**src/rtl/iir_seq_pkg.sv**
```systemverilog
// Shared types and constants for the time-multiplexed 16th-order IIR filter.
// Holds the sequencer state encoding, the default widths and the fixed
// coefficient tables (a1..a16 feedback, b0..b16 feedforward, Q.7 signed).
package iir_seq_pkg;

    typedef enum logic [2:0] {
        IDLE = 3'd0,
        FB   = 3'd1,
        NORM = 3'd2,
        FF   = 3'd3,
        OUT  = 3'd4
    } state_t;

    localparam int DEF_ORDER     = 16;
    localparam int DEF_IN_W      = 8;
    localparam int DEF_COEF_W    = 10;
    localparam int DEF_COEF_FRAC = 7;
    localparam int DEF_STATE_W   = 16;
    localparam int DEF_OUT_W     = 18;
    localparam int DEF_ACC_W     = 36;

    // Feedback taps a1..a16.
    localparam logic signed [DEF_COEF_W-1:0] A_COEF [1:DEF_ORDER] = '{
        10'h080, 10'h373, 10'h14C, 10'h2D6, 10'h1E5, 10'h297, 10'h1AA, 10'h2FA,
        10'h0FA, 10'h384, 10'h060, 10'h3DB, 10'h018, 10'h3FA, 10'h003, 10'h000
    };

    // Feedforward taps b0..b16 (symmetric, odd taps zero).
    localparam logic signed [DEF_COEF_W-1:0] B_COEF [0:DEF_ORDER] = '{
        10'h006, 10'h000, 10'h3D2, 10'h000, 10'h0A1, 10'h000, 10'h2BE, 10'h000,
        10'h193,
        10'h000, 10'h2BE, 10'h000, 10'h0A1, 10'h000, 10'h3D2, 10'h000, 10'h006
    };

endpackage

```
**src/rtl/iir_coef_rom.sv**
```systemverilog
// Coefficient lookup for the shared MAC: phase 0 selects a_k (feedback pass),
// phase 1 selects b_k (feedforward pass). Out-of-range indices return zero.
module iir_coef_rom
    import iir_seq_pkg::*;
#(
    parameter int K_W = 5
) (
    input  logic                         phase,
    input  logic [K_W-1:0]               k,
    output logic signed [DEF_COEF_W-1:0] coef
);

    // Pure table lookup; a_0 does not exist so index 0 in the feedback phase is zero.
    always_comb begin
        coef = '0;
        if (phase) begin
            if (int'(k) <= DEF_ORDER) coef = B_COEF[k];
        end else begin
            if (k != '0 && int'(k) <= DEF_ORDER) coef = A_COEF[k];
        end
    end

endmodule

```
**src/rtl/iir_mac_sequencer.sv**
```systemverilog
// Direct-form-II IIR filter built around one multiply-accumulate unit.
// Per sample: load x<<FRAC, subtract a_k*w[k] for k=1..ORDER, normalise into
// w_new, accumulate b_k*w for k=0..ORDER, then hold the result in OUT until
// the consumer takes it; the delay line shifts only on that handshake.
// Build option: define IIR_SEQ_SAT_EN to clamp the state/output conversions
// and drive the sticky sat flag; otherwise conversions wrap and sat is 0.
module iir_mac_sequencer
    import iir_seq_pkg::*;
#(
    parameter int ORDER     = DEF_ORDER,
    parameter int IN_W      = DEF_IN_W,
    parameter int COEF_W    = DEF_COEF_W,
    parameter int COEF_FRAC = DEF_COEF_FRAC,
    parameter int STATE_W   = DEF_STATE_W,
    parameter int OUT_W     = DEF_OUT_W,
    parameter int ACC_W     = DEF_ACC_W
) (
    input  logic                    clk,
    input  logic                    rst,
    input  logic                    flush,
    input  logic signed [IN_W-1:0]  in_data,
    input  logic                    in_valid,
    output logic                    in_ready,
    output logic signed [OUT_W-1:0] out_data,
    output logic                    out_valid,
    input  logic                    out_ready,
    output logic                    busy,
    output logic                    sat
);

    localparam int K_W    = $clog2(ORDER + 1);
    localparam int PROD_W = COEF_W + STATE_W;

    state_t                     state, state_nx;
    logic [K_W-1:0]             k;
    logic                       k_last;
    logic signed [ACC_W-1:0]    acc;
    logic signed [STATE_W-1:0]  w [1:ORDER];
    logic signed [STATE_W-1:0]  w_new;
    logic signed [COEF_W-1:0]   coef;
    logic signed [STATE_W-1:0]  w_sel;
    logic signed [PROD_W-1:0]   prod;
    logic signed [ACC_W-1:0]    prod_ext;
    logic signed [ACC_W-1:0]    in_ext;
    logic signed [ACC_W-1:0]    acc_diff;
    logic signed [ACC_W-1:0]    acc_sum;
    logic signed [ACC_W-1:0]    acc_shr;
    logic signed [ACC_W-1:0]    sum_shr;

`ifdef IIR_SEQ_SAT_EN
    localparam logic signed [ACC_W-1:0] STATE_MAX = {{(ACC_W-STATE_W+1){1'b0}}, {(STATE_W-1){1'b1}}};
    localparam logic signed [ACC_W-1:0] STATE_MIN = {{(ACC_W-STATE_W+1){1'b1}}, {(STATE_W-1){1'b0}}};
    localparam logic signed [ACC_W-1:0] OUT_MAX   = {{(ACC_W-OUT_W+1){1'b0}}, {(OUT_W-1){1'b1}}};
    localparam logic signed [ACC_W-1:0] OUT_MIN   = {{(ACC_W-OUT_W+1){1'b1}}, {(OUT_W-1){1'b0}}};

    function automatic logic state_clamps(input logic signed [ACC_W-1:0] v);
        return (v > STATE_MAX) || (v < STATE_MIN);
    endfunction

    function automatic logic out_clamps(input logic signed [ACC_W-1:0] v);
        return (v > OUT_MAX) || (v < OUT_MIN);
    endfunction

    function automatic logic signed [STATE_W-1:0] sat_state(input logic signed [ACC_W-1:0] v);
        if (v > STATE_MAX) return STATE_MAX[STATE_W-1:0];
        if (v < STATE_MIN) return STATE_MIN[STATE_W-1:0];
        return v[STATE_W-1:0];
    endfunction

    function automatic logic signed [OUT_W-1:0] sat_out(input logic signed [ACC_W-1:0] v);
        if (v > OUT_MAX) return OUT_MAX[OUT_W-1:0];
        if (v < OUT_MIN) return OUT_MIN[OUT_W-1:0];
        return v[OUT_W-1:0];
    endfunction
`else
    function automatic logic signed [STATE_W-1:0] sat_state(input logic signed [ACC_W-1:0] v);
        return v[STATE_W-1:0];
    endfunction

    function automatic logic signed [OUT_W-1:0] sat_out(input logic signed [ACC_W-1:0] v);
        return v[OUT_W-1:0];
    endfunction
`endif

    iir_coef_rom #(
        .K_W (K_W)
    ) u_rom (
        .phase (state == FF),
        .k     (k),
        .coef  (coef)
    );

    assign k_last    = (k == K_W'(ORDER));
    assign in_ready  = (state == IDLE) && !flush;
    assign busy      = (state != IDLE);
    assign out_valid = (state == OUT);

    // MAC operand: the fresh w[n] feeds tap b0, every other tap reads the delay line.
    always_comb begin
        w_sel = w_new;
        if (k != '0) w_sel = w[k];
    end

    assign prod     = PROD_W'(coef) * PROD_W'(w_sel);
    assign prod_ext = ACC_W'(prod);
    assign in_ext   = ACC_W'(in_data) <<< COEF_FRAC;
    assign acc_diff = acc - prod_ext;
    assign acc_sum  = acc + prod_ext;
    assign acc_shr  = acc >>> COEF_FRAC;
    assign sum_shr  = acc_sum >>> COEF_FRAC;

    // State register.
    always_ff @(posedge clk or negedge rst) begin
        if (!rst) state <= IDLE;
        else      state <= state_nx;
    end

    // Next-state logic; flush overrides every transition.
    always_comb begin
        state_nx = state;
        case (state)
            IDLE: if (in_valid && in_ready) state_nx = FB;
            FB:   if (k_last) state_nx = NORM;
            NORM: state_nx = FF;
            FF:   if (k_last) state_nx = OUT;
            OUT:  if (out_ready) state_nx = IDLE;
            default: state_nx = IDLE;
        endcase
        if (flush) state_nx = IDLE;
    end

    // Tap counter, accumulator and w[n] register.
    always_ff @(posedge clk or negedge rst) begin
        if (!rst) begin
            k     <= '0;
            acc   <= '0;
            w_new <= '0;
        end else if (flush) begin
            k     <= '0;
            acc   <= '0;
            w_new <= '0;
        end else begin
            case (state)
                IDLE: if (in_valid) begin
                    acc <= in_ext;
                    k   <= K_W'(1);
                end
                FB: begin
                    acc <= acc_diff;
                    k   <= k + K_W'(1);
                end
                NORM: begin
                    w_new <= sat_state(acc_shr);
                    acc   <= '0;
                    k     <= '0;
                end
                FF: begin
                    acc <= acc_sum;
                    if (!k_last) k <= k + K_W'(1);
                end
                default: ;
            endcase
        end
    end

    // Delay line advances only when the output handshake completes.
    always_ff @(posedge clk or negedge rst) begin
        if (!rst) begin
            for (int i = 1; i <= ORDER; i++) w[i] <= '0;
        end else if (flush) begin
            for (int i = 1; i <= ORDER; i++) w[i] <= '0;
        end else if (state == OUT && out_ready) begin
            w[1] <= w_new;
            for (int i = 2; i <= ORDER; i++) w[i] <= w[i-1];
        end
    end

    // Output register, loaded with the last feedforward term included.
    always_ff @(posedge clk or negedge rst) begin
        if (!rst)                        out_data <= '0;
        else if (state == FF && k_last)  out_data <= sat_out(sum_shr);
    end

`ifdef IIR_SEQ_SAT_EN
    // Sticky clamp indicator, cleared only by flush or reset.
    always_ff @(posedge clk or negedge rst) begin
        if (!rst)        sat <= 1'b0;
        else if (flush)  sat <= 1'b0;
        else if (state == NORM && state_clamps(acc_shr))         sat <= 1'b1;
        else if (state == FF && k_last && out_clamps(sum_shr))   sat <= 1'b1;
    end
`else
    assign sat = 1'b0;
`endif

endmodule

```
**config.mk**
```make
export PLATFORM = asap7
export DESIGN_NAME = iir_mac_sequencer
export DESIGN_NICKNAME = d
export VERILOG_FILES = /design/src/rtl/iir_seq_pkg.sv /design/src/rtl/iir_coef_rom.sv /design/src/rtl/iir_mac_sequencer.sv
export SDC_FILE = /design/constraint.sdc
export NUM_CORES = 1
export LEC_CHECK = 0
export BUFFER_PORTS_ARGS = -buffer_cell BUFx4_ASAP7_75t_R
export CAP_MARGIN = 20
export CORE_MARGIN = 1.5
export CORE_UTILIZATION = 45
export CORNER = BC
export CTS_CLUSTER_SIZE = 8
export DETAILED_ROUTE_END_ITERATION = 16
export GPL_TIMING_DRIVEN = 0
export PLACE_DENSITY = 0.64
export SYNTH_ARGS = -nofsm -noshare
export SYNTH_HDL_FRONTEND = slang
export SYNTH_SLANG_ARGS = --single-unit
export TNS_END_PERCENT = 100
```
**constraint.sdc**
```tcl
# times in ps, capacitances in fF
create_clock -name clk -period 1211 [get_ports clk]
set_input_delay 242.2 -clock clk [delete_from_list [all_inputs] [get_ports clk]]
set_output_delay 242.2 -clock clk [all_outputs]
set_load 2 [all_outputs]
```
**asap7_excerpts/config.mk**
```make
# Excerpt of asap7/config.mk
# A value set with ?= is a default, which the design's own settings replace.
export DONT_USE_CELLS          = *x1p*_ASAP7* *xp*_ASAP7*
export DONT_USE_CELLS          += SDF* ICG*
export IO_PLACER_H             ?= M4
export IO_PLACER_V             ?= M5
export PLACE_DENSITY ?= 0.60
export MIN_ROUTING_LAYER       ?= M2
export MIN_CLK_ROUTING_LAYER   ?= M4
export MAX_ROUTING_LAYER       ?= M7
```
**asap7_excerpts/tech.lef**
```lef
# Excerpt of asap7/lef/asap7_tech_1x_201209.lef
LAYER M2
  TYPE ROUTING ;
  DIRECTION HORIZONTAL ;
  WIDTH 0.018 ;
  PITCH 0.045 0.036 ;
END M2
LAYER M3
  TYPE ROUTING ;
  DIRECTION VERTICAL ;
  PITCH 0.036 ;
  WIDTH 0.018 ;
END M3
LAYER M4
  TYPE ROUTING ;
  DIRECTION HORIZONTAL ;
  PITCH 0.048 ;
  WIDTH 0.024 ;
END M4
LAYER M5
  TYPE ROUTING ;
  DIRECTION VERTICAL ;
  PITCH 0.048 ;
  WIDTH 0.024 ;
END M5
LAYER M6
  TYPE ROUTING ;
  DIRECTION HORIZONTAL ;
  PITCH 0.064 ;
  WIDTH 0.032 ;
END M6
LAYER M7
  TYPE ROUTING ;
  DIRECTION VERTICAL ;
  PITCH 0.064 ;
  WIDTH 0.032 ;
  TYPE ROUTING ;
  DIRECTION VERTICAL ;
END M7
# Excerpt of asap7/lef/asap7sc7p5t_28_R_1x_220121a.lef
SITE asap7sc7p5t
  CLASS CORE ;
  SIZE 0.054 BY 0.270 ;
END asap7sc7p5t
```
**asap7_excerpts/setRC.tcl**
```tcl
# Excerpt of asap7/setRC.tcl
# Resistance in kohm and capacitance in fF, per um of wire. Final timing uses extracted values instead.
set_layer_rc -layer M2 -resistance 4.62311E-02 -capacitance 1.84542E-01
set_layer_rc -layer M3 -resistance 3.63251E-02 -capacitance 1.53955E-01
set_layer_rc -layer M4 -resistance 2.03083E-02 -capacitance 1.89434E-01
set_layer_rc -layer M5 -resistance 1.93005E-02 -capacitance 1.71593E-01
set_layer_rc -layer M6 -resistance 1.18619E-02 -capacitance 1.76146E-01
set_layer_rc -layer M7 -resistance 1.25311E-02 -capacitance 1.47030E-01
set_wire_rc -signal -resistance 3.23151E-02 -capacitance 1.73323E-01
set_wire_rc -clock -resistance 5.13971E-02 -capacitance 1.44549E-01
```
**asap7_excerpts/cells.lib**
```liberty
/* An excerpt, not the whole library; the values are those that the flow read. Cells: for some kinds
   of gate, the type with the most instances after synthesis of the first run. Some cells of the
   worst setup path after layout of the first run are included. Some of that path's arcs have their
   delay table, with only the index points near the path's slews and loads. Of an arc's conditions,
   only those that set its delay on the path are kept. Units and nominal conditions, the same in
   each file, are given once. Everything else is left out. */
/* asap7/lib/NLDM/asap7sc7p5t_INVBUF_RVT_FF_nldm_220122.lib.gz */
library (asap7sc7p5t_INVBUF_RVT_FF_nldm_211120) {
  delay_model : table_lookup;
  capacitive_load_unit (1,ff);
  leakage_power_unit : "1pW";
  time_unit : "1ps";
  voltage_unit : "1V";
  nom_temperature : 0;
  nom_voltage : 0.77;
  operating_conditions (PVT_0P77V_0C) {
    process : 1;
    temperature : 0;
    voltage : 0.77;
  }
  lu_table_template (delay_template_7x7_x1) {
    variable_1 : input_net_transition;
    variable_2 : total_output_net_capacitance;
  }
  cell (BUFx2_ASAP7_75t_R) {
    area : 0.0729;
    pin (Y) {
      direction : output;
      function : "A";
      timing () {
        related_pin : "A";
        timing_sense : positive_unate;
        timing_type : combinational;
        cell_fall (delay_template_7x7_x1) {
          index_1 ("10, 20, 40, 80");
          index_2 ("2.88, 5.76, 11.52, 23.04, 46.08");
          values ( \
            "17.2451, 21.0313, 27.9712, 41.4448, 68.2199", \
            "20.3794, 24.1683, 31.066, 44.5322, 71.325", \
            "25.2633, 29.1814, 36.1697, 49.6531, 76.4239", \
            "32.0679, 36.0939, 43.2757, 56.7233, 83.4518" \
          );
        }
      }
    }
    pin (A) {
      direction : input;
      capacitance : 0.577042;
      rise_capacitance : 0.577042;
      fall_capacitance : 0.576706;
    }
  }
  cell (INVx1_ASAP7_75t_R) {
    area : 0.04374;
    leakage_power () {
      value : 32.6162;
    }
    pin (Y) {
      direction : output;
      function : "!A";
    }
    pin (A) {
      direction : input;
      capacitance : 0.683716;
      rise_capacitance : 0.683678;
      fall_capacitance : 0.683716;
    }
  }
}
/* asap7/lib/NLDM/asap7sc7p5t_OA_RVT_FF_nldm_211120.lib.gz */
library (asap7sc7p5t_OA_RVT_FF_nldm_211120) {
  lu_table_template (delay_template_7x7_x1) {
    variable_1 : input_net_transition;
    variable_2 : total_output_net_capacitance;
  }
  cell (OA211x2_ASAP7_75t_R) {
    area : 0.11664;
    leakage_power () {
      value : 109.87;
    }
    pin (Y) {
      direction : output;
      function : "(A1 * B * C) + (A2 * B * C)";
      timing () {
        related_pin : "A2";
        timing_sense : positive_unate;
        timing_type : combinational;
        cell_fall (delay_template_7x7_x1) {
          index_1 ("10, 20, 40");
          index_2 ("1.44, 2.88");
          values ( \
            "23.5575, 26.3436", \
            "26.6167, 29.4031", \
            "32.2548, 35.0184" \
          );
        }
      }
    }
    pin (A1) {
      direction : input;
      capacitance : 0.541166;
      rise_capacitance : 0.536639;
      fall_capacitance : 0.541166;
    }
    pin (A2) {
      direction : input;
      capacitance : 0.570419;
      rise_capacitance : 0.570067;
      fall_capacitance : 0.570419;
    }
    pin (B) {
      direction : input;
      capacitance : 0.437017;
      rise_capacitance : 0.437017;
      fall_capacitance : 0.430291;
    }
    pin (C) {
      direction : input;
      capacitance : 0.447261;
      rise_capacitance : 0.447261;
      fall_capacitance : 0.439142;
    }
  }
}
/* asap7/lib/NLDM/asap7sc7p5t_SIMPLE_RVT_FF_nldm_211120.lib.gz */
library (asap7sc7p5t_SIMPLE_RVT_FF_nldm_250407) {
  lu_table_template (delay_template_7x7) {
    variable_1 : input_net_transition;
    variable_2 : total_output_net_capacitance;
  }
  cell (MAJx2_ASAP7_75t_R) {
    area : 0.13122;
    pin (Y) {
      direction : output;
      function : "(A * B) + (A * C) + (B * C)";
      timing () {
        related_pin : "B";
        timing_sense : positive_unate;
        timing_type : combinational;
        when : "(A * !C)";
        cell_fall (delay_template_7x7) {
          index_1 ("20, 40, 80");
          index_2 ("1.44, 2.88");
          values ( \
            "24.8985, 27.4267", \
            "30.1929, 32.8111", \
            "37.7032, 40.4115" \
          );
        }
      }
    }
    pin (A) {
      direction : input;
      capacitance : 0.660089;
      rise_capacitance : 0.660089;
      fall_capacitance : 0.659783;
    }
    pin (B) {
      direction : input;
      capacitance : 1.2507;
      rise_capacitance : 1.23965;
      fall_capacitance : 1.2507;
    }
    pin (C) {
      direction : input;
      capacitance : 1.07706;
      rise_capacitance : 1.07451;
      fall_capacitance : 1.07706;
    }
  }
  cell (NAND2x1_ASAP7_75t_R) {
    area : 0.08748;
    cell_leakage_power : 73.0228;
    leakage_power () {
      value : 73.0228;
    }
    pin (Y) {
      direction : output;
      function : "(!A) + (!B)";
    }
    pin (A) {
      direction : input;
      capacitance : 1.07898;
      rise_capacitance : 1.07898;
      fall_capacitance : 1.04531;
    }
    pin (B) {
      direction : input;
      capacitance : 1.08055;
      rise_capacitance : 1.07894;
      fall_capacitance : 1.08055;
    }
  }
}
/* asap7/lib/NLDM/asap7sc7p5t_SEQ_RVT_FF_nldm_220123.lib */
library (asap7sc7p5t_SEQ_RVT_FF_nldm_220123) {
  lu_table_template (delay_template_7x7) {
    variable_1 : input_net_transition;
    variable_2 : total_output_net_capacitance;
  }
  cell (DFFASRHQNx1_ASAP7_75t_R) {
    area : 0.37908;
    pin (QN) {
      direction : output;
      function : "IQN";
      timing () {
        related_pin : "CLK";
        timing_sense : non_unate;
        timing_type : rising_edge;
        cell_fall (delay_template_7x7) {
          index_1 ("5, 10");
          index_2 ("2.88, 5.76, 11.52");
          values ( \
            "46.7566, 56.3899, 71.9257", \
            "48.2945, 57.9249, 73.4601" \
          );
        }
      }
    }
    pin (CLK) {
      direction : input;
      capacitance : 0.503152;
      rise_capacitance : 0.503152;
      fall_capacitance : 0.502958;
    }
    pin (D) {
      direction : input;
      capacitance : 0.623429;
      rise_capacitance : 0.623429;
      fall_capacitance : 0.620511;
    }
    pin (RESETN) {
      direction : input;
      capacitance : 0.802909;
      rise_capacitance : 0.802909;
      fall_capacitance : 0.800303;
    }
    pin (SETN) {
      direction : input;
      capacitance : 1.16446;
      rise_capacitance : 1.16211;
      fall_capacitance : 1.16446;
    }
    ff (IQN,IQNN) {
      clear : "!SETN";
      clocked_on : "CLK";
      next_state : "!D";
      preset : "!RESETN";
    }
  }
}
```
# Word-level counts from Yosys, hierarchy flattened

Memories as Yosys holds them, arrays and structs flattened.
Index checks and enable logic that the tools add are counted.

Register bits: 334
Bits in read-only memories: 640
Bits of input ports: 13
Logic and storage cells: 84
Memories: 2

Add/sub/neg operators: 3
Multiply operators: 1
$lt $le $gt $ge: 2
Eq/ne operators: 11
Mux-type cells: 28
Bitwise gates (word level): 1
Reductions and logical operators: 15

Memories:

| name            | words | bits a word | rd ports | clocked after Yosys merged registers in | wr ports | RTL line           | source |
|---|---|---|---|---|---|---|---|
| (no name shown) | 32    | 10          | 1        | 0                                       | 0        | iir_coef_rom.sv:19 | `if (k != '0 && int'(k) <= DEF_ORDER) coef = A_COEF[k];` |
| (no name shown) | 32    | 10          | 1        | 0                                       | 0        | iir_coef_rom.sv:17 | `if (int'(k) <= DEF_ORDER) coef = B_COEF[k];` |

Operators by type and width:

| kind                                                      | count |
|---|---|
| two-way mux 256 bit                                       | 2 |
| one-hot mux 36 bit (4 select lines)                       | 1 |
| binary-select mux 16 bit (select 5 bit)                   | 1 |
| two-way mux 16 bit                                        | 5 |
| two-way mux 36 bit                                        | 2 |
| two-way mux 10 bit                                        | 7 |
| adder 36 x 26 -> 36 bit                                   | 1 |
| subtractor 36 x 26 -> 36 bit                              | 1 |
| multiplier 10 x 16 -> 26 bit                              | 1 |
| one-hot mux 5 bit (4 select lines)                        | 1 |
| two-way mux 3 bit                                         | 5 |
| two-way mux 5 bit                                         | 3 |
| one-hot mux 3 bit (5 select lines)                        | 1 |
| != test 3 bit (second input constant)                     | 4 |
| nonzero test 5 bit                                        | 2 |
| == test 3 x 2 -> 1 bit (second input constant)            | 2 |
| greater-or-equal comparator 6 bit (second input constant) | 1 |
| != test 3 x 2 -> 1 bit (second input constant)            | 2 |
| NOT 5 -> 6 bit                                            | 1 |
| adder 5 x 1 -> 5 bit (second input constant)              | 1 |
| == test 5 bit (second input constant)                     | 1 |
| <= comparator 5 bit (second input constant)               | 1 |
| logical AND 1 bit                                         | 5 |
| AND reduction 4 bit                                       | 1 |
| other kinds (8)                                           | 9 |

# Depth between registers and ports, before layout

Gate-level depths: netlist of the first run.

Depth in word-level cells: 10
Gate-level depth with buffers: 42

# Hierarchy

Synthesis of the first run repeated with hierarchy kept, for this count alone.

Cell total of the unflattened synthesis: 2531
Area total of the unflattened synthesis: 358.595 sq um

By module, submodules not included:

| module            | times used | cells an instance | area each (sq um) | sequential area each (sq um) |
|---|---|---|---|---|
| iir_mac_sequencer | 1          | 2455              | 351.320           | 122.443 |
| iir_coef_rom      | 1          | 76                | 7.275             | 0.000 |

# Least setup slack after synthesis of the first run

OpenSTA, ideal clock, no wires.

Kind: register to register
From: register k[1]
To: register acc[23]
Library setup time: 14.7 ps
Arrival: 1023.2 ps
Required time: 1196.3 ps
Path slack: 173.0 ps
Cell stages (with the launch flop): 40
Clock period less this slack: 1038.0 ps
Path through: DFFASRHQNx1 -> BUFx6f -> BUFx6f -> BUFx3 -> BUFx2 -> BUFx2 -> BUFx2 -> OA211x2 -> OR3x1 -> AND3x1 -> OA21x2 -> AO21x1 -> BUFx2 -> NAND2x1 -> FAx1 -> FAx1 -> XOR2x2 -> FAx1 -> (+4 left out) -> INVx1 -> FAx1 -> INVx1 -> MAJx2 -> MAJx2 -> FAx1 -> INVx1 -> MAJx2 -> OA21x2 -> OA211x2 -> OR3x1 -> AO221x1 -> AO21x1 -> MAJx2 -> MAJx2 -> OA211x2 -> NOR2x1 -> AO21x1

Word-level cells in the longest chain between the ends: 10

RTL lines:

| item                                                                           | RTL line                                                         | source |
|---|---|---|
| from (decl)                                                                    | iir_mac_sequencer.sv:35                                          | `logic [K_W-1:0] k;` |
| from (signal assigned)                                                         | iir_mac_sequencer.sv:150                                         | `k <= k + K_W'(1);` |
| from (signal assigned)                                                         | iir_mac_sequencer.sv:159                                         | `if (!k_last) k <= k + K_W'(1);` |
| NOT 5 -> 6 bit (not written as such)                                           | iir_coef_rom.sv:17, iir_coef_rom.sv:19, iir_mac_sequencer.sv:101 |  |
| memory (32 x 10 bit), on equally long branches                                 | -                                                                |  |
| two-way mux 10 bit, on equally long branches (3 in a row)                      | iir_coef_rom.sv:19, iir_coef_rom.sv:17                           |  |
| two-way mux 10 bit                                                             | iir_coef_rom.sv:16                                               | `if (phase) begin` |
| multiplier 10 x 16 -> 26 bit *                                                 | iir_mac_sequencer.sv:104                                         | `assign prod = PROD_W'(coef) * PROD_W'(w_sel);` |
| adder 36 x 26 -> 36 bit / subtractor 36 x 26 -> 36 bit (equally long branches) | iir_mac_sequencer.sv:108, iir_mac_sequencer.sv:107               |  |
| one-hot mux 36 bit (4 select lines) *                                          | iir_mac_sequencer.sv:143                                         | `case (state)` |
| two-way mux 36 bit *                                                           | iir_mac_sequencer.sv:138                                         | `end else if (flush) begin` |
| to (signal assigned)                                                           | iir_mac_sequencer.sv:145                                         | `acc <= in_ext;` |
| to (signal assigned)                                                           | iir_mac_sequencer.sv:149                                         | `acc <= acc_diff;` |
| to (signal assigned)                                                           | iir_mac_sequencer.sv:158                                         | `acc <= acc_sum;` |
| to (decl)                                                                      | iir_mac_sequencer.sv:37                                          | `logic signed [ACC_W-1:0] acc;` |

Mark *: on every way between the ends. The rest lies on a longest branch, timed or not. The select of a mux whose other input is x is not followed.
A chain may end at the register's enable or synchronous reset.

# Worst setup path in the final report of the first run

Ends and elaborated chain as after synthesis.

# Cells and area after synthesis of the first run, for the excerpt's cell types

Cells by type:

| cell type                     | count | area of all instances (sq um) |
|---|---|---|
| INVx1                         | 498   | 21.783 |
| NAND2x1                       | 447   | 39.104 |
| OA211x2                       | 373   | 43.507 |
| DFFASRHQNx1                   | 323   | 122.443 |
| BUFx2                         | 193   | 14.070 |
| MAJx2                         | 49    | 6.430 |
| types not in the excerpt (47) | 1175  | 143.788 |
| all cells                     | 3058  | 391.123 |

# Slew, load and delay along the final worst setup path of the first run

With extracted wires. A load is pins plus wire; the timer also models wire resistance, so a delay can differ from the table's value at that load.

Kind: register to register
Clock arrival at the launching flip-flop: 74.0 ps

Arc by arc:

| cell type      | timing arc | edges      | wire delay to the input (ps) | input slew (ps) | output load (fF) | arc delay (ps) | arrival at the output (ps) |
|---|---|---|---|---|---|---|---|
| DFFASRHQNx1    | CLK->QN    | rise->fall | 0.0                          | 8.2             | 4.82             | 53.8           | 127.8 |
| BUFx6f         | A->Y       | fall->fall | 0.8                          | 38.7            | 14.92            | 25.4           | 154.0 |
| BUFx6f         | A->Y       | fall->fall | 2.0                          | 19.4            | 10.60            | 19.6           | 175.6 |
| BUFx3          | A->Y       | fall->fall | 0.6                          | 14.0            | 10.79            | 22.7           | 198.9 |
| BUFx2          | A->Y       | fall->fall | 2.2                          | 23.5            | 11.79            | 31.3           | 232.3 |
| BUFx2          | A->Y       | fall->fall | 1.0                          | 34.8            | 14.03            | 33.8           | 267.0 |
| BUFx2          | A->Y       | fall->fall | 8.1                          | 48.7            | 11.05            | 34.9           | 310.0 |
| OA211x2        | A2->Y      | fall->fall | 5.4                          | 37.7            | 0.84             | 30.4           | 345.9 |
| OR3x1          | C->Y       | fall->fall | 0.1                          | 9.7             | 0.82             | 20.9           | 366.9 |
| AND3x1         | C->Y       | fall->fall | 0.1                          | 9.6             | 3.16             | 18.7           | 385.7 |
| OA21x2         | A2->Y      | fall->fall | 1.1                          | 19.5            | 1.88             | 21.7           | 408.6 |
| AO21x1         | B->Y       | fall->fall | 0.4                          | 9.7             | 0.60             | 15.6           | 424.6 |
| (+17 left out) | -          | -          | -                            | -               | -                | -              | - |
| INVx1          | A->Y       | rise->fall | 0.0                          | 32.6            | 2.50             | 15.7           | 963.9 |
| MAJx2          | B->Y       | fall->fall | 0.2                          | 20.1            | 0.96             | 24.1           | 988.1 |
| OA21x2         | A2->Y      | fall->fall | 0.1                          | 8.4             | 2.33             | 19.3           | 1007.5 |
| OA211x2        | A2->Y      | fall->fall | 0.2                          | 10.7            | 2.31             | 25.3           | 1033.0 |
| OR3x1          | C->Y       | fall->fall | 0.4                          | 13.7            | 1.46             | 23.8           | 1057.2 |
| AO221x1        | B1->Y      | fall->fall | 0.2                          | 12.5            | 1.88             | 24.6           | 1082.0 |
| AO21x1         | A1->Y      | fall->fall | 0.3                          | 15.1            | 1.21             | 18.7           | 1101.0 |
| MAJx2          | C->Y       | fall->fall | 0.1                          | 9.7             | 2.58             | 22.7           | 1123.8 |
| MAJx2          | C->Y       | fall->fall | 0.2                          | 12.7            | 1.90             | 22.2           | 1146.1 |
| OA211x2        | B->Y       | fall->fall | 0.3                          | 10.7            | 1.11             | 26.7           | 1173.1 |
| NOR2x1         | A->Y       | fall->rise | 0.0                          | 10.2            | 0.77             | 8.2            | 1181.4 |
| AO21x1         | A1->Y      | rise->rise | 0.1                          | 12.1            | 0.74             | 13.5           | 1195.0 |

Arrival: 1195.1 ps
Required time: 1269.7 ps
Path slack: 74.7 ps

==> results of run 1 <==
## kinds of logic (layout without fill, tap and decap cells)
| kind of cell | Yosys count | after routing | synth area share [%] |
|---|---|---|---|
| fa+ha+maj | 188 | 188 | 8.90 |
| buf+inv | 717 | 806 | 9.83 |
| flops | 323 | 323 | 31.3 |
| other cells | 2 | 324 | 0.0224 |
| xor+xnor | 156 | 156 | 6.42 |
| simple gates | 926 | 926 | 21.0 |
| compound gates | 746 | 746 | 22.5 |
## repair_timing
item / 4_1_cts / 5_1_grt
hold endpoints to repair: 0 / 0
setup buffers: 0 / 3
endpoints found under the setup margin: 0 / 2
## path summary, 6_finish.rpt
check / start / endpoint / slack [ps] / cells after the start
max in group asynchronous: rst / acc[23] / 902 / 2
worst min-delay path: w[0] / w[0] / 39 / 1
worst max-delay path: k[1] / acc[23] / 75 / 40
worst min register to register: w[0] / w[0] / 39 / 1
min in group asynchronous: rst / w[173] / 168 / 1
worst max register to register: k[1] / acc[23] / 75 / 40
## power by group
part / leakage (nW) / internal (W) / switching, W / total [W]
clock: 15.1 / 0.000343 / 0.000191 / 0.000534
sequential: 32.3 / 0.000259 / 0.0000247 / 0.000284
combinational: 221 / 0.000959 / 0.00105 / 0.00201
total: 269 / 0.00156 / 0.00127 / 0.00283
## per-stage QoR
step | hold WS (ps) | setup WS (ps) | area, um^2
after global placement | 37.8 | 29.6 | 416
after CTS | 38.7 | 25.2 | 433
after global routing | 40.0 | 41.9 | 433
after floorplan | 36.9 | 173 | 405
final | 38.9 | 74.7 | 433
after detailed placement | 38.0 | 28.7 | 418
## cell usage in the layout (no fill, tap or decap), types with 13 or more instances in the layout
cell	count
OR3x1	78
INVx1	498
OA211x2	373
AOI21x1	25
DFFASRHQNx1	323
FAx1	139
MAJx2	49
OR4x1	13
BUFx16f	45
BUFx2	193
OAI21x1	33
BUFx4	32
AND3x1	67
AO22x1	28
XOR2x2	37
OAI22x1	27
AND2x2	185
OR2x2	36
AO221x1	18
TIEHIx1	323
XNOR2x2	114
AO32x1	17
NAND2x1	447
OA21x2	75
NOR2x1	77
BUFx3	19
AO21x1	96
## registers in the layout, indices dropped and copies added, names as in the netlist
name,count
acc,25
k,5
out_data,18
state,3
w,256
w_new,16
## layer usage
layer	vias to the layer above	share of wire, %
M7	-	0.11
M3	1937	52
M5	8	1.6
M2	17000	36
M4	150	11
M6	2	0.038
M1	10300	-
## final cells by class
type                    count  area, um^2
plain buffers             215        16.4
repair buffers             39        4.67
clock buffers              47        14.3
inverters                 502        22.0
well taps                 271        7.90
flip-flops and latches    323         122
multi-input cells        2016         230
tie cells                 324        14.2
fillers                  4757         425
clock inverters             3        1.08
==> impl_results.md, run 1 <==
* Crit path max fanout at 10
* Vias in the first global route at approximately 26000
* Crit start category: flip-flop
* Wire length of the first global-routing pass at 15500 um
* Area share of the largest cell type after synthesis at between 30% and 40%
* Total global routing overflow at 0
* Total clock buffers created by CTS at 46
* Kind of cell with the highest combined delay on the critical path: adder cells
* Clock skew at 10.9 ps
* Critical path start-end classification: reg -> reg
* H-Tree Level Count at 2
* Post-layout min period at 1136 ps
* Flip-flop and latch count after synthesis at ~320
* Clock tree from TritonCTS: built
* Mapped cell area at 391 um^2
* Synthesis warning total at 1
* Setup-violating endpoint count in the final report at 0
* Root buf cell: BUFx8
* Clk slew on worst S/H paths at 8 ps
* Number of antenna-violating nets in the routed design at 0
* Insertion delay of the later-clocked pin in the worst-skew pair at around 79 ps
* # resized after CTS at 0
* Fraction of synthesis flops using an asynchronous set or reset pin at 100%
* Area growth, synth to finish at 10.8%
* Setup total negative slack at 0 ps
* Worst Path Arrival at 1195 ps
* Number of design-rule violations left by the first detailed-router iteration at 765
* Dominant cells by area after synthesis: DFFASRHQNx1 (31%), OA211x2 (11%), NAND2x1 (10%), FAx1 (7.3%), INVx1 (5.6%)
* Core box area at 858 um^2
* Residual DRC at 0
* Number of placed I/O pins at 35
* Status: completed
* Die area at 1060 um^2
* Share of cells above drive strength 1 at around a third
* M3 routed wirelength at 5460 um
* Global-route usage over all layers at 11.9%
* Peak per-stage delay on the critical path at around 63 ps
* Register area share after synthesis at 31.3%
* Ys flop type: DFFASRHQNx1
* Number of violations of the max-capacitance limit at 0
* Total wirelength of the detailed-routed design at around 11000 um
* Routed length on M2 at 3770 um
* Effective utilization at floorplan at 45.6%
* Worst-path cell with the longest stage delay: FAx1
* Library cell with the largest summed area after synthesis: DFFASRHQNx1
* Count leader, synth: INVx1
* Post-route clock period utilization at between 90% and 100%
* Number of cells in the finished layout apart from fillers at 3740
* Vias post-DR at 29300
* Layout Utilization at 50.5%
* Most instantiated cells after synthesis: INVx1 (498), NAND2x1 (447), OA211x2 (373), DFFASRHQNx1 (323), BUFx2 (193)
* Final antenna diode count at 0
* Slew at the pin closest to its max-slew limit at 260 ps
* Critical Path End Type: flip-flop
* Power, Total at 0.00283 W
* IR drop worst, VDD at between 3 and 4 mV
* Mean cell area of the mapped netlist at 0.128 um^2
* Number of iterations in the first detailed-routing pass at 6
* Number of buffers added to fix hold violations after cts at 0
* Port bufs at 33
* Global placement routability congestion at 0.625
* Most heavily used metal layer in global routing: M2
* CTS Buffer Depth at 3
* Clock Sinks at 323
* GRT M2 Usage at roughly 28%
* RSZ-0062 raised after global routing: no
* Leak at roughly 270 nW
* Vertical die dimension at 32.5 um
* Ratio of routed vias to standard cells at 7.84
* Crit path top cell by count: FAx1
* Estimated wirelength of the detail-placed design at 8200 um
* Number of cell rows at roughly 110
* Distinct cell type count after synthesis at 53
* Fin. Hold Viols at 0
* Areal power density over the cells at 6530 nW/um^2
* Width of the die at 32.5 um
* Largest net degree at the start of global routing at around 100
* Relative slew slack at a little under a fifth
* Cell count after synthesis at 3058
* Tightest Hold Check Type: reg -> reg
* Cell Count Post-Placement at 3687
* Detailed-routed wire length on M4 at ~1100 um
* Achievable frequency at 880 MHz
* GRT M3 Usage at 25.6%
* CP Data Required Time at 1270 ps
* Average wire per cell in the routed design at around 2.8 um
* Total count of max-transition violations in the final report at 0
* CP bufs+invs at 11
* M4 track utilization from global routing at 2.18%
* Net total in the final layout at 3619
No activity file was read; power rests on OpenSTA's default activity.
==> run 2: changes to the inputs <==
- CORE_ASPECT_RATIO: default -> 0.7
- CORE_UTILIZATION: 45 -> 35
- PLACE_DENSITY: 0.64 -> 0.53
==> run 2 against run 1 <==
Net effect:
- sequential share of layout area about the same
- count of clock-buffer cells in the layout down 1
- non-clock buffer count is the same
- worst hold slack got worse by 0.22 ps
- sequential power is essentially flat
- via count rose by 2.4%
- design area about the same
- register-to-register slack worse by 8 ps
- final cell count is 0.35% lower
- wire length grew 11%
- critical path type unchanged
- largest cell class unchanged
==> impl_results.md, run 2 (synthesis gave the netlist of run 1 again) <==
* Worst Min Path Start: w[243] (was w[0])
* CTS Buffer Depth at 3 (unchanged)
* Filler Cell Count at 5687 (was 4757)
* Layout Utilization at 39.0% (was 50.5%)
* Areal power density over the cells at 6560 nW/um^2 (was 6530 nW/um^2)
* Post-Place Cell Area at 417 um^2 (was 418 um^2)
* Number of stages on the worst setup path at 40 (unchanged)
* Worst hold slack across all endpoints at 38.7 ps (was 38.9 ps)
* Routed length on M2 at 4990 um (was 3770 um)
* Root buf cell: BUFx8 (unchanged)
* Critical Path End Type: flip-flop (unchanged)
* Peak per-stage delay on the critical path at 63 ps (about the same)
* Register containing the most flip-flops in the final layout: w (unchanged)
* Total wirelength of the detailed-routed design at 11700 um (was 10500 um)
* Share of cells above drive strength 1 at 34.9% (unchanged)
* Area growth, synth to finish at 10.7% (was 10.8%)
* Kind of cell with the highest combined delay on the critical path: adder cells (unchanged)
* Wire length of the first global-routing pass at 16600 um (was 15500 um)
* Crit path top cell by count: FAx1 (unchanged)
* Number of post-CTS setup repair buffers at 0 (unchanged)
* Number of design-rule violations left by the first detailed-router iteration at 840 (was 765)
* Largest registers ranked by flip-flop count: w (256), acc (25), out_data (18) (unchanged)
* Number of violations of the max-capacitance limit at 0 (unchanged)
* CP bufs+invs at 11 (unchanged)
* IR drop worst, VDD at 4.43 mV (was 3.12 mV)
* Leak at 269 nW (about the same)
* Largest net degree at the start of global routing at 117 (was 102)
* Post-route clock period utilization at 94.5% (was 93.8%)
* M3 routed wirelength at 5220 um (was 5460 um)
* R2r endpoint: acc[23] (unchanged)
* Die area at 1330 um^2 (was 1060 um^2)
* Crit path max fanout at 10 (unchanged)
* Residual DRC at 0 (unchanged)
* Tightest Hold Check Type: reg -> reg (unchanged)
* Most frequent cells in the layout: INVx1 (498), NAND2x1 (447), OA211x2 (373) (unchanged)
* Achievable frequency at 874 MHz (was 880 MHz)
* Critical Path Sink: acc[23] (unchanged)
* Reg-to-reg startpoint: k[1] (unchanged)
* Vertical die dimension at 31.0 um (was 32.5 um)
* Number of antenna-violating nets in the routed design at 0 (unchanged)
* Average wire per cell in the routed design at 3.13 um (was 2.82 um)
* Global-route usage over all layers at 10.2% (was 11.9%)
* Total global routing overflow at 0 (unchanged)
* Flop-to-flop setup slack at 66 ps (was 75 ps)
* Core box area at 1110 um^2 (was 858 um^2)
* Setup-violating endpoint count in the final report at 0 (unchanged)
* Summed area of non-filler cells in the final layout at 433 um^2 (about the same)
* Critical path start-end classification: reg -> reg (unchanged)
* Status: completed (unchanged)
* Total count of max-transition violations in the final report at 0 (unchanged)
* Worst-case reg-to-reg path depth at 40 (unchanged)
* Port bufs at 33 (unchanged)
* Commonest non-fill, non-tap cell in the layout: INVx1 (unchanged)
* Worst-path cell with the longest stage delay: FAx1 (unchanged)
* Vias post-DR at 30000 (was 29300)
* Total clock buffers created by CTS at 46 (unchanged)
* Clock skew at 12.6 ps (was 10.9 ps)
* Net total in the final layout at 3619 (unchanged)
* Number of flip-flops in the largest register at 256 (unchanged)
* Clk slew on worst S/H paths at 9 ps (was 8 ps)
* # resized after CTS at 0 (unchanged)
* Effective utilization at floorplan at 35.2% (was 45.6%)
* Detailed-routed wire length on M4 at 1310 um (was 1130 um)
* Number of placed I/O pins at 35 (unchanged)
* Clock Sinks at 323 (unchanged)
* Width of the die at 43.0 um (was 32.5 um)
* Startpoint of the most critical setup path: k[1] (unchanged)
* Fin. Hold Viols at 0 (unchanged)
* Insertion delay of the later-clocked pin in the worst-skew pair at 82 ps (was 79 ps)
* Vias in the first global route at 25400 (was 25500)
* Slew at the pin closest to its max-slew limit at 269 ps (was 260 ps)
* Number of iterations in the first detailed-routing pass at 4 (was 6)
* Estimated wirelength of the detail-placed design at 8940 um (was 8200 um)
* H-Tree Level Count at 2 (unchanged)
* Number of buffers added to fix hold violations after cts at 0 (unchanged)
* Final antenna diode count at 0 (unchanged)
* Cell Count Post-Placement at 3674 (was 3687)
* Global placement routability congestion at 0.600 (was 0.625)
* Number of cells in the finished layout apart from fillers at 3727 (was 3740)
* Setup total negative slack at 0 ps (unchanged)
* RSZ-0062 raised after global routing: no (unchanged)
* Number of cell rows at 103 (was 108)
* Worst Path Arrival at 1204 ps (was 1195 ps)
* Clock tree from TritonCTS: built (unchanged)
* Post-layout min period at 1145 ps (was 1136 ps)
* Ratio of routed vias to standard cells at 8.06 (was 7.84)
* Relative slew slack at 15.8% (was 18.7%)
* CP Data Required Time at 1270 ps (about the same)
* Crit start category: flip-flop (unchanged)
-- run 2: cell count changes in the layout (fill, tap and decap cells not counted), sizes merged --
| cell | change |
|---|---|
| BUF | -1 |
| CKINVDC | +1 |
-- run 2: cell type report --
cell class	instances	area (um^2)	area share, %
clock inverter	4	1.57	0.364
inverter	502	22.0	5.09
sequential	323	122	28.3
tie	324	14.2	3.27
buffer	215	16.4	3.79
clock buffer	46	14.0	3.24
multi-input combinational	2016	230	53.1
timing repair buffer	39	4.78	1.10
tap	258	7.52	1.74
-- run 2: worst min-delay path by stage --
| stage | depth (start not counted) | endpoint | slack [ps] |
|---|---|---|---|
| after floorplan | 1 | w[242] | 37 |
| after global placement | 1 | w[243] | 38 |
| after detailed placement | 1 | w[243] | 38 |
| after CTS | 1 | w[243] | 39 |
| after global routing | 1 | w[242] | 40 |
| final | 1 | w[243] | 39 |
-- run 2: routing by layer --
layer	GRT usage [%]	share of wire (%)	up-vias
M6	0	0.077	0
M7	0	0	-
M3	18.8	45	2038
M5	1.05	1.3	2
M1	-	-	10300
M4	2.71	11	162
M2	27.6	43	17600
-- run 2: metrics by stage --
step / power, W / setup WS [ps]
finish: 0.00284 / 66.4
global route: 0.00294 / 34.6
CTS: 0.00284 / 24.2
detailed placement: 0.00229 / 28.1
global placement: 0.00229 / 28.6
floorplan: 0.00206 / 173
-- run 2: worst register-to-register path, delay by kind of cell (launching register included) --
kind	cells	stage delay, ps
fa+ha+maj	12	417
buf+inv	11	274
compound gates	9	199
xor+xnor	3	92
simple gates	5	92
flops	1	52
-- run 2: where the power goes --
part | switching [W] | internal [W] | total [W] | leakage [nW]
clock | 0.000197 | 0.000340 | 0.000536 | 15.1
combinational | 0.00106 | 0.000959 | 0.00202 | 222
sequential | 0.0000246 | 0.000259 | 0.000283 | 32.3
